**src/rtl/platform_boot_stream_ctrl.sv**
```systemverilog
// platform_boot_stream_ctrl
// Loads a program image into the platform ROM, sequences the platform
// reset, feeds din_req from a small input FIFO and captures dout words.
// Optional feature: define PBSC_CKSUM_EN to add a 16-bit image checksum
// output (cksum); without it the port and the adder are absent.
module platform_boot_stream_ctrl #(
  parameter int ADDR_W    = 14,
  parameter int ROM_DEPTH = 16384,
  parameter int BYTE_W    = 8,
  parameter int DATA_W    = 32,
  parameter int IN_DEPTH  = 4,
  parameter int RST_CYC   = 2
) (
  input  logic              clk,
  input  logic              rst_n,
  input  logic              start,
  input  logic [BYTE_W-1:0] img_data,
  input  logic              img_valid,
  output logic              img_ready,
  output logic [ADDR_W-1:0] sw_addr,
  output logic [BYTE_W-1:0] sw_din,
  output logic              we_n,
  output logic              mode,
  output logic              plat_rst,
  input  logic [DATA_W-1:0] in_data,
  input  logic              in_valid,
  output logic              in_ready,
  output logic [DATA_W-1:0] din,
  output logic              din_rdy,
  input  logic              din_req,
  input  logic [DATA_W-1:0] dout,
  input  logic              dout_rdy,
  output logic [DATA_W-1:0] out_data,
  output logic              out_valid,
`ifdef PBSC_CKSUM_EN
  output logic [15:0]       cksum,
`endif
  output logic              load_done,
  output logic              starve
);

  localparam int PTR_W  = (IN_DEPTH > 1) ? $clog2(IN_DEPTH) : 1;
  localparam int RCNT_W = (RST_CYC > 1) ? $clog2(RST_CYC) : 1;
  localparam logic [ADDR_W-1:0] LAST_ADDR = ADDR_W'(ROM_DEPTH - 1);
  localparam logic [RCNT_W-1:0] LAST_RCNT = RCNT_W'(RST_CYC - 1);

  typedef enum logic [1:0] {
    S_IDLE,
    S_LOAD,
    S_RESET,
    S_RUN
  } state_t;

  state_t              state;
  logic [ADDR_W-1:0]   cnt;
  logic [RCNT_W-1:0]   rst_cnt;
  logic                dout_rdy_q;

  // Input FIFO: pointers carry one extra wrap bit to tell full from empty.
  logic [DATA_W-1:0]   fifo_mem [IN_DEPTH];
  logic [PTR_W:0]      wr_ptr;
  logic [PTR_W:0]      rd_ptr;
  logic                fifo_empty;
  logic                fifo_full;

  logic                img_accept;
  logic                restart;
  logic                push;
  logic                serve;

  assign fifo_empty = (wr_ptr == rd_ptr);
  assign fifo_full  = (wr_ptr[PTR_W] != rd_ptr[PTR_W]) &&
                      (wr_ptr[PTR_W-1:0] == rd_ptr[PTR_W-1:0]);

  assign img_ready  = (state == S_LOAD);
  assign in_ready   = !fifo_full;
  assign img_accept = img_ready && img_valid;
  // A start pulse is honoured only from IDLE or RUN; it flushes the FIFO,
  // so a push arriving on that same cycle is dropped.
  assign restart    = start && ((state == S_IDLE) || (state == S_RUN));
  assign push       = in_valid && !fifo_full && !restart;
  assign serve      = (state == S_RUN) && !restart && din_req && !din_rdy && !fifo_empty;

  // FIFO storage write.
  // NOTE: storage arrays carry no reset; validity is tracked by the pointers alone.
  always_ff @(posedge clk) begin
    if (push) begin
      fifo_mem[wr_ptr[PTR_W-1:0]] <= in_data;
    end
  end

  // Sequencer FSM with all registered outputs, FIFO pointers and counters.
  // NOTE: every register here uses <= so all updates see pre-edge values.
  always_ff @(posedge clk or negedge rst_n) begin
    if (!rst_n) begin
      state      <= S_IDLE;
      cnt        <= '0;
      rst_cnt    <= '0;
      dout_rdy_q <= 1'b0;
      wr_ptr     <= '0;
      rd_ptr     <= '0;
      sw_addr    <= '0;
      sw_din     <= '0;
      we_n       <= 1'b1;
      mode       <= 1'b0;
      plat_rst   <= 1'b1;
      din        <= '0;
      din_rdy    <= 1'b0;
      out_data   <= '0;
      out_valid  <= 1'b0;
      load_done  <= 1'b0;
      starve     <= 1'b0;
`ifdef PBSC_CKSUM_EN
      cksum      <= '0;
`endif
    end else begin
      we_n       <= 1'b1;
      out_valid  <= 1'b0;
      dout_rdy_q <= dout_rdy;
      if (push)  wr_ptr <= wr_ptr + (PTR_W + 1)'(1);
      if (serve) rd_ptr <= rd_ptr + (PTR_W + 1)'(1);

      if (restart) begin
        // Entry to LOAD: clear everything tied to the previous image/run.
        state     <= S_LOAD;
        mode      <= 1'b1;
        plat_rst  <= 1'b1;
        load_done <= 1'b0;
        cnt       <= '0;
        starve    <= 1'b0;
        din_rdy   <= 1'b0;
        wr_ptr    <= '0;
        rd_ptr    <= '0;
`ifdef PBSC_CKSUM_EN
        cksum     <= '0;
`endif
      end else begin
        case (state)
          S_LOAD: begin
            if (img_accept) begin
              sw_addr <= cnt;
              sw_din  <= img_data;
              we_n    <= 1'b0;
`ifdef PBSC_CKSUM_EN
              cksum   <= cksum + 16'(img_data);
`endif
              if (cnt == LAST_ADDR) begin
                state     <= S_RESET;
                mode      <= 1'b0;
                load_done <= 1'b1;
                rst_cnt   <= '0;
              end else begin
                cnt <= cnt + ADDR_W'(1);
              end
            end
          end
          S_RESET: begin
            if (rst_cnt == LAST_RCNT) begin
              state    <= S_RUN;
              plat_rst <= 1'b0;
            end else begin
              rst_cnt <= rst_cnt + RCNT_W'(1);
            end
          end
          S_RUN: begin
            if (din_req && !din_rdy) begin
              if (!fifo_empty) begin
                din     <= fifo_mem[rd_ptr[PTR_W-1:0]];
                din_rdy <= 1'b1;
              end else begin
                starve  <= 1'b1;
              end
            end else if (!din_req && din_rdy) begin
              din_rdy <= 1'b0;
            end
            if (dout_rdy && !dout_rdy_q) begin
              out_data  <= dout;
              out_valid <= 1'b1;
            end
          end
          default: ;
        endcase
      end
    end
  end

endmodule
```
**config.mk**
```make
export PLATFORM = asap7
export DESIGN_NAME = platform_boot_stream_ctrl
export DESIGN_NICKNAME = d
export VERILOG_FILES = /design/src/rtl/platform_boot_stream_ctrl.sv
export SDC_FILE = /design/constraint.sdc
export NUM_CORES = 1
export LEC_CHECK = 0
export BUFFER_PORTS_ARGS = -buffer_cell BUFx4_ASAP7_75t_R
export CAP_MARGIN = 20
export CORE_ASPECT_RATIO = 1.2
export CORE_MARGIN = 1.2
export CORE_UTILIZATION = 45
export CORNER = BC
export CTS_BUF_LIST = BUFx8_ASAP7_75t_R BUFx16f_ASAP7_75t_R
export DETAILED_ROUTE_END_ITERATION = 12
export PLACE_DENSITY = 0.66
export SETUP_SLACK_MARGIN = 10.0
export SLEW_MARGIN = 20
export SYNTH_ARGS = -nofsm -noshare
export SYNTH_HDL_FRONTEND = slang
export SYNTH_SLANG_ARGS = --single-unit
```
**constraint.sdc**
```tcl
# times in ps, capacitances in fF
create_clock -name clk -period 340 [get_ports clk]
set_input_delay 17 -clock clk [delete_from_list [all_inputs] [get_ports clk]]
set_output_delay 17 -clock clk [all_outputs]
set_load 1 [all_outputs]
```
**asap7_excerpts/config.mk**
```make
# Excerpt of asap7/config.mk
# The design's config.mk overrides what is set with ?=.
export DONT_USE_CELLS          = *x1p*_ASAP7* *xp*_ASAP7*
export DONT_USE_CELLS          += SDF* ICG*
export PLACE_DENSITY ?= 0.60
export MIN_ROUTING_LAYER       ?= M2
export MIN_CLK_ROUTING_LAYER   ?= M4
export MAX_ROUTING_LAYER       ?= M7
```
**asap7_excerpts/tech.lef**
```lef
# Excerpt of asap7/lef/asap7_tech_1x_201209.lef
LAYER M2
  TYPE ROUTING ;
  DIRECTION HORIZONTAL ;
  WIDTH 0.018 ;
  PITCH 0.045 0.036 ;
END M2
LAYER M3
  TYPE ROUTING ;
  DIRECTION VERTICAL ;
  PITCH 0.036 ;
  WIDTH 0.018 ;
END M3
LAYER M4
  TYPE ROUTING ;
  DIRECTION HORIZONTAL ;
  PITCH 0.048 ;
  WIDTH 0.024 ;
END M4
LAYER M5
  TYPE ROUTING ;
  DIRECTION VERTICAL ;
  PITCH 0.048 ;
  WIDTH 0.024 ;
END M5
LAYER M6
  TYPE ROUTING ;
  DIRECTION HORIZONTAL ;
  PITCH 0.064 ;
  WIDTH 0.032 ;
END M6
LAYER M7
  TYPE ROUTING ;
  DIRECTION VERTICAL ;
  PITCH 0.064 ;
  WIDTH 0.032 ;
  TYPE ROUTING ;
  DIRECTION VERTICAL ;
END M7
# Excerpt of asap7/lef/asap7sc7p5t_28_R_1x_220121a.lef
SITE asap7sc7p5t
  CLASS CORE ;
  SIZE 0.054 BY 0.270 ;
END asap7sc7p5t
```
**asap7_excerpts/setRC.tcl**
```tcl
# Excerpt of asap7/setRC.tcl
# Resistance in kohm and capacitance in fF, per um of wire. Final timing uses extracted values instead.
set_layer_rc -layer M2 -resistance 4.62311E-02 -capacitance 1.84542E-01
set_layer_rc -layer M3 -resistance 3.63251E-02 -capacitance 1.53955E-01
set_layer_rc -layer M4 -resistance 2.03083E-02 -capacitance 1.89434E-01
set_layer_rc -layer M5 -resistance 1.93005E-02 -capacitance 1.71593E-01
set_layer_rc -layer M6 -resistance 1.18619E-02 -capacitance 1.76146E-01
set_layer_rc -layer M7 -resistance 1.25311E-02 -capacitance 1.47030E-01
set_wire_rc -signal -resistance 3.23151E-02 -capacitance 1.73323E-01
set_wire_rc -clock -resistance 5.13971E-02 -capacitance 1.44549E-01
```
**asap7_excerpts/cells.lib**
```liberty
/* Parts of the Liberty data used for synthesis and timing (excerpt, values as in the source). It
   holds, for a selection of cell families, the type with the most total area after synthesis of the
   first run. It also covers part of the worst setup path after synthesis of the first run. Delay
   tables are given for some arcs of that path. Units and nominal conditions, the same in each file,
   are given once. Everything else is left out. */
/* asap7/lib/NLDM/asap7sc7p5t_INVBUF_RVT_FF_nldm_220122.lib.gz */
library (asap7sc7p5t_INVBUF_RVT_FF_nldm_211120) {
  delay_model : table_lookup;
  capacitive_load_unit (1,ff);
  leakage_power_unit : "1pW";
  time_unit : "1ps";
  voltage_unit : "1V";
  nom_temperature : 0;
  nom_voltage : 0.77;
  operating_conditions (PVT_0P77V_0C) {
    process : 1;
    temperature : 0;
    voltage : 0.77;
  }
  cell (INVx1_ASAP7_75t_R) {
    area : 0.04374;
    leakage_power () {
      value : 32.6162;
    }
    pin (Y) {
      direction : output;
      function : "!A";
      max_capacitance : 46.08;
    }
    pin (A) {
      direction : input;
      capacitance : 0.683716;
    }
  }
}
/* asap7/lib/NLDM/asap7sc7p5t_OA_RVT_FF_nldm_211120.lib.gz */
library (asap7sc7p5t_OA_RVT_FF_nldm_211120) {
  cell (OA21x2_ASAP7_75t_R) {
    area : 0.10206;
    leakage_power () {
      value : 118.393;
    }
    pin (Y) {
      direction : output;
      function : "(A1 * B) + (A2 * B)";
      max_capacitance : 92.16;
    }
    pin (A1) {
      direction : input;
      capacitance : 0.618357;
    }
    pin (A2) {
      direction : input;
      capacitance : 0.64849;
    }
    pin (B) {
      direction : input;
      capacitance : 0.636321;
    }
  }
}
/* asap7/lib/NLDM/asap7sc7p5t_SIMPLE_RVT_FF_nldm_211120.lib.gz */
library (asap7sc7p5t_SIMPLE_RVT_FF_nldm_250407) {
  lu_table_template (delay_template_7x7) {
    variable_1 : input_net_transition;
    variable_2 : total_output_net_capacitance;
  }
  cell (NAND3x2_ASAP7_75t_R) {
    area : 0.2916;
    pin (Y) {
      direction : output;
      function : "(!A) + (!B) + (!C)";
      max_capacitance : 92.16;
      timing () {
        related_pin : "C";
        timing_sense : negative_unate;
        timing_type : combinational;
        cell_rise (delay_template_7x7) {
          index_1 ("5, 10, 20, 40, 80, 160, 320");
          index_2 ("1.44, 2.88, 5.76, 11.52, 23.04, 46.08, 92.16");
          values ( \
            "11.0168, 13.1208, 17.181, 25.0695, 40.6003, 71.4848, 133.091", \
            "12.6401, 14.7646, 18.8369, 26.7509, 42.2988, 73.1862, 134.822", \
            "16.028, 18.1761, 22.2731, 30.2018, 45.773, 76.6707, 138.349", \
            "21.4927, 24.2158, 28.9988, 37.2159, 52.8142, 83.7323, 145.382", \
            "29.5332, 33.115, 39.2086, 49.7299, 66.9229, 97.8938, 159.523", \
            "42.0154, 46.4477, 54.2482, 68.0439, 90.321, 126.134, 188.074", \
            "61.843, 67.5094, 77.646, 95.2801, 124.27, 171.071, 243.966" \
          );
        }
      }
    }
    pin (A) {
      direction : input;
      capacitance : 2.8911;
    }
    pin (B) {
      direction : input;
      capacitance : 2.82094;
    }
    pin (C) {
      direction : input;
      capacitance : 2.6173;
    }
  }
  cell (OR5x1_ASAP7_75t_R) {
    area : 0.11664;
    pin (Y) {
      direction : output;
      function : "(A) + (B) + (C) + (D) + (E)";
      max_capacitance : 46.08;
      timing () {
        related_pin : "A";
        timing_sense : positive_unate;
        timing_type : combinational;
        cell_fall (delay_template_7x7) {
          index_1 ("5, 10, 20, 40, 80, 160, 320");
          index_2 ("0.72, 1.44, 2.88, 5.76, 11.52, 23.04, 46.08");
          values ( \
            "24.8194, 27.9999, 33.1568, 41.6579, 56.3827, 83.6684, 137.092", \
            "25.8202, 29.002, 34.1527, 42.6577, 57.3906, 84.6676, 138.089", \
            "28.3299, 31.511, 36.6507, 45.1517, 59.8698, 87.1713, 140.596", \
            "33.325, 36.5633, 41.723, 50.2192, 64.9971, 92.2677, 145.692", \
            "40.8286, 43.9722, 49.1674, 57.8134, 72.8704, 100.342, 153.745", \
            "52.126, 55.4229, 60.6812, 69.2225, 84.1494, 111.89, 165.642", \
            "69.5679, 73.1669, 78.7508, 87.554, 102.501, 129.991, 183.79" \
          );
        }
      }
    }
    pin (A) {
      direction : input;
      capacitance : 0.56734;
    }
    pin (B) {
      direction : input;
      capacitance : 0.522478;
    }
    pin (C) {
      direction : input;
      capacitance : 0.520474;
    }
    pin (D) {
      direction : input;
      capacitance : 0.52088;
    }
    pin (E) {
      direction : input;
      capacitance : 0.561649;
    }
  }
}
/* asap7/lib/NLDM/asap7sc7p5t_SEQ_RVT_FF_nldm_220123.lib */
library (asap7sc7p5t_SEQ_RVT_FF_nldm_220123) {
  lu_table_template (delay_template_7x7) {
    variable_1 : input_net_transition;
    variable_2 : total_output_net_capacitance;
  }
  cell (DFFASRHQNx1_ASAP7_75t_R) {
    area : 0.37908;
    leakage_power () {
      value : 190.671;
    }
    pin (QN) {
      direction : output;
      function : "IQN";
      max_capacitance : 46.08;
      timing () {
        related_pin : "CLK";
        timing_sense : non_unate;
        timing_type : rising_edge;
        cell_fall (delay_template_7x7) {
          index_1 ("5, 10, 20, 40, 80, 160, 320");
          index_2 ("0.72, 1.44, 2.88, 5.76, 11.52, 23.04, 46.08");
          values ( \
            "36.5224, 40.4407, 46.7566, 56.3899, 71.9257, 99.6584, 153.253", \
            "38.0546, 41.9779, 48.2945, 57.9249, 73.4601, 101.169, 154.744", \
            "40.8568, 44.7739, 51.0991, 60.73, 76.2625, 103.966, 157.508", \
            "45.0069, 48.9207, 55.2367, 64.8754, 80.4174, 108.155, 161.747", \
            "50.5199, 54.4289, 60.7485, 70.3828, 85.9414, 113.695, 167.257", \
            "57.7569, 61.6462, 67.9493, 77.5765, 93.1119, 120.851, 174.49", \
            "66.8251, 70.6945, 76.9778, 86.5942, 102.135, 129.85, 183.41" \
          );
        }
      }
    }
    pin (CLK) {
      direction : input;
      capacitance : 0.503152;
    }
    pin (D) {
      direction : input;
      capacitance : 0.623429;
    }
    pin (RESETN) {
      direction : input;
      capacitance : 0.802909;
    }
    pin (SETN) {
      direction : input;
      capacitance : 1.16446;
    }
    ff (IQN,IQNN) {
      clear : "!SETN";
      clocked_on : "CLK";
      next_state : "!D";
      preset : "!RESETN";
    }
  }
}
```
Cells and area after synthesis of the first run, for the excerpt's cell types
{ "synth_cell_usage": {"columns": ["lib_cell", "n", "total_area_um2"], "rows": [
  ["DFFASRHQNx1", 117, 44.352],
  ["OA21x2", 113, 11.533],
  ["INVx1", 244, 10.673],
  ["OR5x1", 6, 0.700],
  ["NAND3x2", 1, 0.292],
  ["types not in the excerpt (31)", 787, 98.575],
  ["all cells", 1268, 166.125]
]} }

Slew, load and delay along the worst setup path after synthesis of the first run
No wires, ideal clock.
{ "synth_path_start": {"path_type": "register -> register", "launch_clk_at_ps": 0.0} }
{ "synth_path_arcs": {"columns": ["lib_cell", "arc", "edge_in_out", "input_transition_ps", "fanout", "load_cap_fF", "cell_delay_ps"], "rows": [
  ["DFFASRHQNx1", "CLK -> QN", "rise -> fall", 0.0, 5, 4.95, 52.1],
  ["OR5x1", "A -> Y", "fall -> fall", 36.6, 1, 0.69, 32.4],
  ["BUFx3", "A -> Y", "fall -> fall", 11.5, 6, 4.97, 17.8],
  ["OR5x2", "D -> Y", "fall -> fall", 11.6, 5, 3.57, 44.4],
  ["BUFx6f", "A -> Y", "fall -> fall", 19.8, 10, 10.59, 20.3],
  ["NAND3x2", "C -> Y", "fall -> rise", 12.7, 2, 1.23, 13.2],
  ["AND3x2", "B -> Y", "rise -> rise", 14.9, 1, 0.62, 20.8]
]} }
{ "synth_capture": {"arrival_time_ps": 201.1, "required_time_ps": 325.2, "setup_slack_ps": 124.2} }

==> run metrics, run 1 <==
status=complete, no violations; IO Pins=174; DRT M2 WL=1530 um; Sequential cell area=81.7 um2; Post-DP HPWL=2420 um; RSZ-0062 raised after global routing=no; worst r2r src=rd_ptr[0]; area leader, netlist=DFFASRHQNx1; multi-input gate area in the final layout=66.6 um2; clk slew on worst S/H paths=12 ps; clock skew=4.27 ps; WP data required=397 ps; share of cells above drive strength 1=39.4%; H-tree depth=1; Final WS setup=29.3 ps; Slew headroom=22.6%; Total Routing Usage GR=10.1%; iteration count of the initial detailed-routing pass=3; Worst-Margin Slew=248 ps; # DRC=0; crit-path max FO=33; via count=13000; Max Transition Viols Final=0; Primary FF master, synth=DFFHQNx1; area share of the largest cell type after synthesis=26.7%; VDD IR-drop max=6.01 mV; critical path arrival=368 ps; Root Driver=BUFx8; gpl congestion=0.552; core area=364 um2; final antenna-violating net count=0; Final Hold Vio Count=0; WL per Instance=2.13 um; grt total ovfl=0; Pwr Total=4270 uW; Syn Area/Cell=0.131 um2; Die X=19.9 um; Worst path max stage delay=76 ps; fmax=3220 MHz; vias in the first global route=11800; CP Capture Type=flop; Pwr Density=20400 nW/um2; 1st-iter DRT viols=282; Post-synth top cells=INVx1, DFFHQNx1, AO21x1; Slowest cell on crit path=INVx1; Ant. Diodes=0; largest net degree at the start of global routing=90; post-CTS setup buffers=0; Ys Warns=1; ys async rst share=47.8%; Synth cell types=36; Syn Inst Count=1268; Placement Setup Slack=39.1 ps; first-pass GRT wire length=6180 um; Worst setup SP type=flop; critical path class=flop to flop; FF-to-FF End=din[14]; WL M4=473 um; # setup viols final=0; setup slack, reg-to-reg=29 ps; Final Net Count=1787; Synth Register Bits=245; setup TNS=0 ps; Hold/Removal Path Class=primary input to async pin; Die Span Y=23.4 um; Area contributors post-synth=DFFASRHQNx1, DFFHQNx1, OA21x2, INVx1, AO21x1; final WL=4010 um; number of I/O port buffers=173; vias per cell=6.93; # rows=77; sequential fraction of the synthesis area=49.2%; Synth Cell Area=166 um2; M3 Routed Length=1900 um; static leakage=0.115 uW; crit path cell chain=BUFx3 -> INVx1 -> OA211x2 -> OR4x1 -> OA21x2; MaxCap Viol Count=0; initial core utilization=45.7%; most common cell in the netlist=INVx1; TritonCTS Buffers=28; min Tclk post-route=311 ps; CTS sink cnt=245; Area Growth Syn to Fin=26.1%; TritonCTS clock tree=done; Skew-Pair Late Insertion Delay=64 ps; fill cell count=1882; Die ar.=468 um2; Post-CTS Resized=0; CTS max path bufs=3; period utilization=91.4%; R2R depth=5
[placed cells by master (no fill, tap or decap), drive strengths merged]
| master | count |
|---|---|
| XOR2 | 4 |
| OAI21 | 7 |
| OA21 | 113 |
| OR2 | 4 |
| BUF | 425 |
| AND5 | 7 |
| AND2 | 43 |
| AOI221 | 1 |
| DFFASRHQN | 117 |
| DFFHQN | 128 |
| AO21 | 119 |
| NAND3 | 2 |
| OR5 | 7 |
| NOR3 | 2 |
| AO31 | 2 |
| AND3 | 76 |
| AO22 | 2 |
| INV | 260 |
| OA211 | 70 |
| XNOR2 | 5 |
| OR3 | 71 |
| TIEHI | 117 |
| NAND2 | 89 |
| AOI21 | 4 |
| NOR2 | 11 |
| OR4 | 37 |
| AND4 | 4 |
| OA31 | 1 |
| AOI211 | 1 |
[state kept, by name (all words and copies together), names as in the netlist, 2 cells and up]
| register | count |
|---|---|
| wr_ptr | 3 |
| state | 2 |
| fifo_mem | 128 |
| sw_addr | 14 |
| din | 32 |
| cnt | 14 |
| sw_din | 8 |
| rd_ptr | 3 |
| out_data | 32 |
[worst max-delay path by stage]
stage,from,to
finish,rd_ptr[0],din[14]
CTS,rd_ptr[0],din[11]
floorplan,cnt[0],cnt[4]
global route,rd_ptr[0],din[7]
global placement,rd_ptr[0],din[11]
detailed placement,rd_ptr[0],din[11]
[per-stage QoR]
| stage | util [%] | std cells | area (um2) | hold slack [ps] |
|---|---|---|---|---|
| after CTS | 57.6 | 1883 | 210 | 2.62 |
| final | 57.6 | 1883 | 210 | 0.509 |
| after global placement | 51.8 | 1636 | 188 | 24.6 |
| after floorplan | - | 1384 | 171 | -8.79 |
| after detailed placement | 51.8 | 1636 | 188 | 24.8 |
| after global routing | 57.6 | 1883 | 210 | 1.44 |
[what timing repair did]
| item | 4_1_cts | 5_1_grt |
|---|---|---|
| setup endpoints to repair | 0 | 0 |
| hold endpoints to repair | 236 | 0 |
| hold buffers | 196 | 0 |
[per-layer routing]
| layer | GRT usage (%) | vias up | share of wire (%) |
|---|---|---|---|
| M1 | - | 4917 | - |
| M5 | 2.13 | 0 | 2.5 |
| M3 | 20.1 | 881 | 47 |
| M6 | 0 | 0 | 0 |
| M2 | 24.7 | 7149 | 38 |
| M7 | 0 | - | 0 |
| M4 | 2.18 | 102 | 12 |
[cells by family (layout without fill, tap and decap cells)]
family	Yosys count	after routing	share of synthesized area (%)
and+or+nand+nor	353	353	19.5
buffers and inverters	340	685	10.7
AOI/OAI and AO/OA	320	320	19.7
DFF	245	245	49.2
xor gates and xnor gates	9	9	0.869
other	1	117	0.0263
[layout make-up]
type                    count  share of cell area, %
tie cells                 117                   2.44
clock inverters            16                  0.424
clock buffers              35                   2.92
well taps                 154                   2.14
inverters                 244                   5.09
repair buffers            390                   16.2
flip-flops and latches    245                   39.0
multi-input cells         682                   31.8
[report_power, final]
part	switching [uW]	internal, uW	total (uW)
clock	397	476	874
sequential	205	1600	1810
combinational	760	828	1590
total	1360	2910	4270
[critical path: cells and delay by family, from the launching register on]
kind                   cells  cell delay, ps
buffers and inverters      2             118
and+or+nand+nor            1              27
AOI/OAI and AO/OA          2              77
DFF                        1              71
No activity file was read; power rests on OpenSTA's default activity.
==> run 2, diff against run 1 <==
CTS_CLUSTER_SIZE = 14   (was unset)
HOLD_SLACK_MARGIN = 8.0   (was unset)
==> run metrics, run 2 (synthesis results as in run 1) <==
final hold slack=12.5 ps; Hold Crit Start=img_valid; clock skew=4.43 ps; number of I/O port buffers=173; Sequential cell area=81.7 um2; Post-CTS Resized=0; setup TNS=0 ps; iteration count of the initial detailed-routing pass=4; R2R depth=5; final antenna-violating net count=0; commonest non-fill, non-tap cells in the layout=BUFx2, INVx1, BUFx4; Hold/Removal Path Class=primary input to flop; Worst setup endpoint=din[14]; WL per Instance=2.10 um; hold_buf cts=295; Die ar.=468 um2; Largest register FFs=128; fmax=3180 MHz; share of cells above drive strength 1=42.7%; status=complete, no violations; VDD IR-drop max=6.26 mV; M2 GRT Util=25.2%; Worst-Margin Slew=203 ps; Combinational Power Share=37.8%; Max Transition Viols Final=0; Top Usage Layer GRT=M2; Seq pwr share=41.9%; # DRC=0; TritonCTS clock tree=done; # rows=77; setup slack, reg-to-reg=25 ps; H-tree depth=1; Post-DP HPWL=2420 um; Final Net Count=1888; 1st-iter DRT viols=370; switching share of power=31.8%; first-pass GRT wire length=6450 um; TritonCTS Buffers=28; via count=13500; Worst setup SP type=flop; RSZ-0062 raised after global routing=no; vias per cell=6.83; # setup viols final=0; CTS sink cnt=245; Die X=19.9 um; Clk pwr share=20.2%; post-CTS setup buffers=0; Skew-Pair Late Insertion Delay=64 ps; commonest non-fill, non-tap cell in the layout=BUFx2; WP data required=397 ps; CP Capture Type=flop; period utilization=92.6%; CP Launch Point=rd_ptr[0]; gpl congestion=0.552; Total Routing Usage GR=10.5%; Die Span Y=23.4 um; initial core utilization=45.7%; CTS max path bufs=3; Pwr Density=19900 nW/um2; M3 Use GR=21.4%; critical path class=flop to flop; Slew headroom=36.6%; vias in the first global route=12400; min Tclk post-route=315 ps; multi-input gate area in the final layout=66.6 um2; Root Driver=BUFx8; Internal=2940 uW; grt total ovfl=0; MaxCap Viol Count=0; IO Pins=174; clk slew on worst S/H paths=12 ps; worst r2r src=rd_ptr[0]; Pwr Total=4310 uW; static leakage=0.120 uW; fill cell count=1884; M4 Track Usage GR=2.32%; largest net degree at the start of global routing=81; critical path arrival=372 ps; Ant. Diodes=0; Area Growth Syn to Fin=30.6%; final WL=4170 um; Final Hold Vio Count=0; core area=364 um2; FF-to-FF End=din[14]; crit-path max FO=33; switching power=1370 uW
[run 2: cell count changes in the layout (fill, tap and decap cells not counted), sizes merged]
cell	change
BUF	+101
[run 2: layout make-up]
cell class / instances / share of cell area [%]
Sequential cell: 245 / 37.7
Clock inverter: 16 / 0.410
Inverter: 244 / 4.92
Clock buffer: 35 / 2.82
Tie cell: 117 / 2.36
Timing Repair Buffer: 491 / 19.1
Tap cell: 154 / 2.07
Multi-Input combinational cell: 682 / 30.7
[run 2: power groups by stage]
stage	combinational [uW]	sequential (uW)	clock [uW]
CTS	1620	1810	882
detailed placement	1520	1840	0
global placement	1520	1830	0
floorplan	1300	1800	0
finish	1630	1810	872
global route	1710	1830	916
[run 2: critical path, stage by stage, from the launching register on]
cell and delay, ps:
DFFASRHQNx1 71, BUFx3 40, INVx1 79, OA211x2 64, OR4x1 27, OA21x2 14
[run 2: per-layer routing]
| metal | wire length, um | share of wire (%) | vias up |
|---|---|---|---|
| M3 | 2020 | 48 | 955 |
| M6 | 0 | 0 | 0 |
| M4 | 502 | 12 | 99 |
| M7 | 0 | 0 | - |
| M5 | 102 | 2.4 | 0 |
| M2 | 1550 | 37 | 7372 |
| M1 | - | - | 5119 |
[run 2: how the worst min path moves through the flow]
stage / slack (ps) / to / cells past startpoint
after floorplan: -9 / plat_rst / 0
after global placement: 25 / dout_rdy_q / 1
after detailed placement: 25 / dout_rdy_q / 1
after CTS: 8 / fifo_mem[1][4] / 5
after global routing: 10 / cnt[2] / 5
final: 13 / cnt[2] / 5
[run 2: per-stage QoR]
stage,worst slack (ps),util (%),std cells,instance area (um2)
floorplan,124,-,1384,171
global placement,42.0,51.8,1636,188
detailed placement,39.1,51.8,1636,188
CTS,35.9,59.6,1982,217
global route,17.9,59.6,1984,217
finish,25.2,59.6,1984,217
==> run 3, diff against run 2 <==
RECOVER_POWER = 50   (was unset)
==> run metrics, run 3 (synthesis results as in run 1) <==
via count=13500; vias in the first global route=12400; first-pass GRT wire length=6450 um; Skew-Pair Late Insertion Delay=64 ps; DP Area=188 um2; largest net degree at the start of global routing=81; iteration count of the initial detailed-routing pass=4; Die X=19.9 um; initial core utilization=45.7%; Slowest cell on crit path=INVx1; WL per Instance=2.10 um; Slew headroom=10.5%; Internal=2940 uW; MaxCap Viol Count=0; Worst setup SP type=flop; Ant. Diodes=0; RSZ-0062 raised after global routing=no; final WL=4170 um; Final WS setup=25.2 ps; post-CTS setup buffers=0; Worst-Margin Slew=286 ps; CTS max path bufs=3; cell area after layout=217 um2; setup TNS=0 ps; share of cells above drive strength 1=42.7%; # setup viols final=0; Final Net Count=1888; TritonCTS Buffers=28; grt total ovfl=0; Pwr Total=4310 uW; VDD IR-drop max=6.26 mV; Post-CTS Resized=0; # rows=77; clock skew=4.44 ps; Sequential cell area=81.7 um2; Placement Setup Slack=39.1 ps; status=complete, no violations; static leakage=0.120 uW; clk slew on worst S/H paths=13 ps; fill cell count=1885; min Tclk post-route=315 ps; final antenna-violating net count=0; switching share of power=31.8%; gpl congestion=0.552; delay-heaviest family, CP=buffers and inverters; Area Growth Syn to Fin=30.5%; Hold/Removal Path Class=primary input to flop; hold_buf cts=295; critical path arrival=372 ps; Seq pwr share=41.9%; switching power=1370 uW; critical path class=flop to flop; Combinational Power Share=37.8%; period utilization=92.6%; Pwr Density=19900 nW/um2; Root Driver=BUFx8; TritonCTS clock tree=done; Total Routing Usage GR=10.5%; number of I/O port buffers=173; Die ar.=468 um2; commonest non-fill, non-tap cell in the layout=BUFx2; H-tree depth=1; Largest register FFs=128; Clk pwr share=20.2%; WP data required=397 ps; # DRC=0; core area=364 um2; commonest non-fill, non-tap cells in the layout=BUFx2, INVx1, BUFx4; CP Capture Type=flop; CTS sink cnt=245; multi-input gate area in the final layout=66.6 um2; Final Hold Vio Count=0; 1st-iter DRT viols=374; Buf/Inv on CP=2; fmax=3180 MHz; Worst path max stage delay=79 ps; crit path cell chain=BUFx3 -> INVx1 -> OA211x2 -> OR4x1 -> OA21x2; Max Transition Viols Final=0; Die Span Y=23.4 um; IO Pins=174; crit-path max FO=33; vias per cell=6.83; Post-DP HPWL=2420 um
[run 3: cell count changes in the layout (fill, tap and decap cells not counted)]
cell	delta
BUFx2	+5
BUFx3	-4
BUFx4	-1
[run 3: path summary, 6_finish.rpt]
path,slack [ps],startpoint,cells past startpoint,end
min reg2reg,41,load_done,1,load_done
max reg2reg,25,rd_ptr[0],5,din[14]
min in group asynchronous,43,rst_n,4,rst_cnt
max,25,rd_ptr[0],5,din[14]
min,12,img_valid,5,cnt[2]
max in group asynchronous,197,rst_n,5,din[13]
[run 3: worst reg2reg max path: stages, from the launching register on]
cell and delay, ps:
DFFASRHQNx1 71, BUFx3 41, INVx1 86, OA211x2 70
OR4x1 27, OA21x2 14
[run 3: stage by stage]
step / util (%) / cells / hold slack [ps]
after CTS: 59.6 / 1982 / 8.05
after detailed placement: 51.8 / 1636 / 24.8
after global placement: 51.8 / 1636 / 24.6
final: 59.6 / 1984 / 12.5
after global routing: 59.6 / 1984 / 10.3
after floorplan: - / 1384 / -8.79
[run 3: final cells by class]
class	instances	share of cell area [%]
inverters	244	4.92
clock inverters	16	0.410
well taps	154	2.07
clock buffers	35	2.82
tie cells	117	2.36
multi-input cells	682	30.7
flip-flops and latches	245	37.7
repair buffers	491	19.0
[run 3: power by group through the flow]
stage / combinational [uW] / sequential [uW] / clock [uW]
detailed placement: 1520 / 1840 / 0
CTS: 1620 / 1810 / 882
global route: 1710 / 1830 / 916
floorplan: 1300 / 1800 / 0
finish: 1630 / 1810 / 873
global placement: 1520 / 1830 / 0
[run 3: layer usage]
layer / vias to the layer above / track usage (%) / routed length (um)
M1: 5119 / - / -
M2: 7370 / 25.2 / 1550
M3: 954 / 21.4 / 2020
M4: 99 / 2.32 / 501
M5: 0 / 2.24 / 102
M6: 0 / 0 / 0
M7: - / 0 / 0
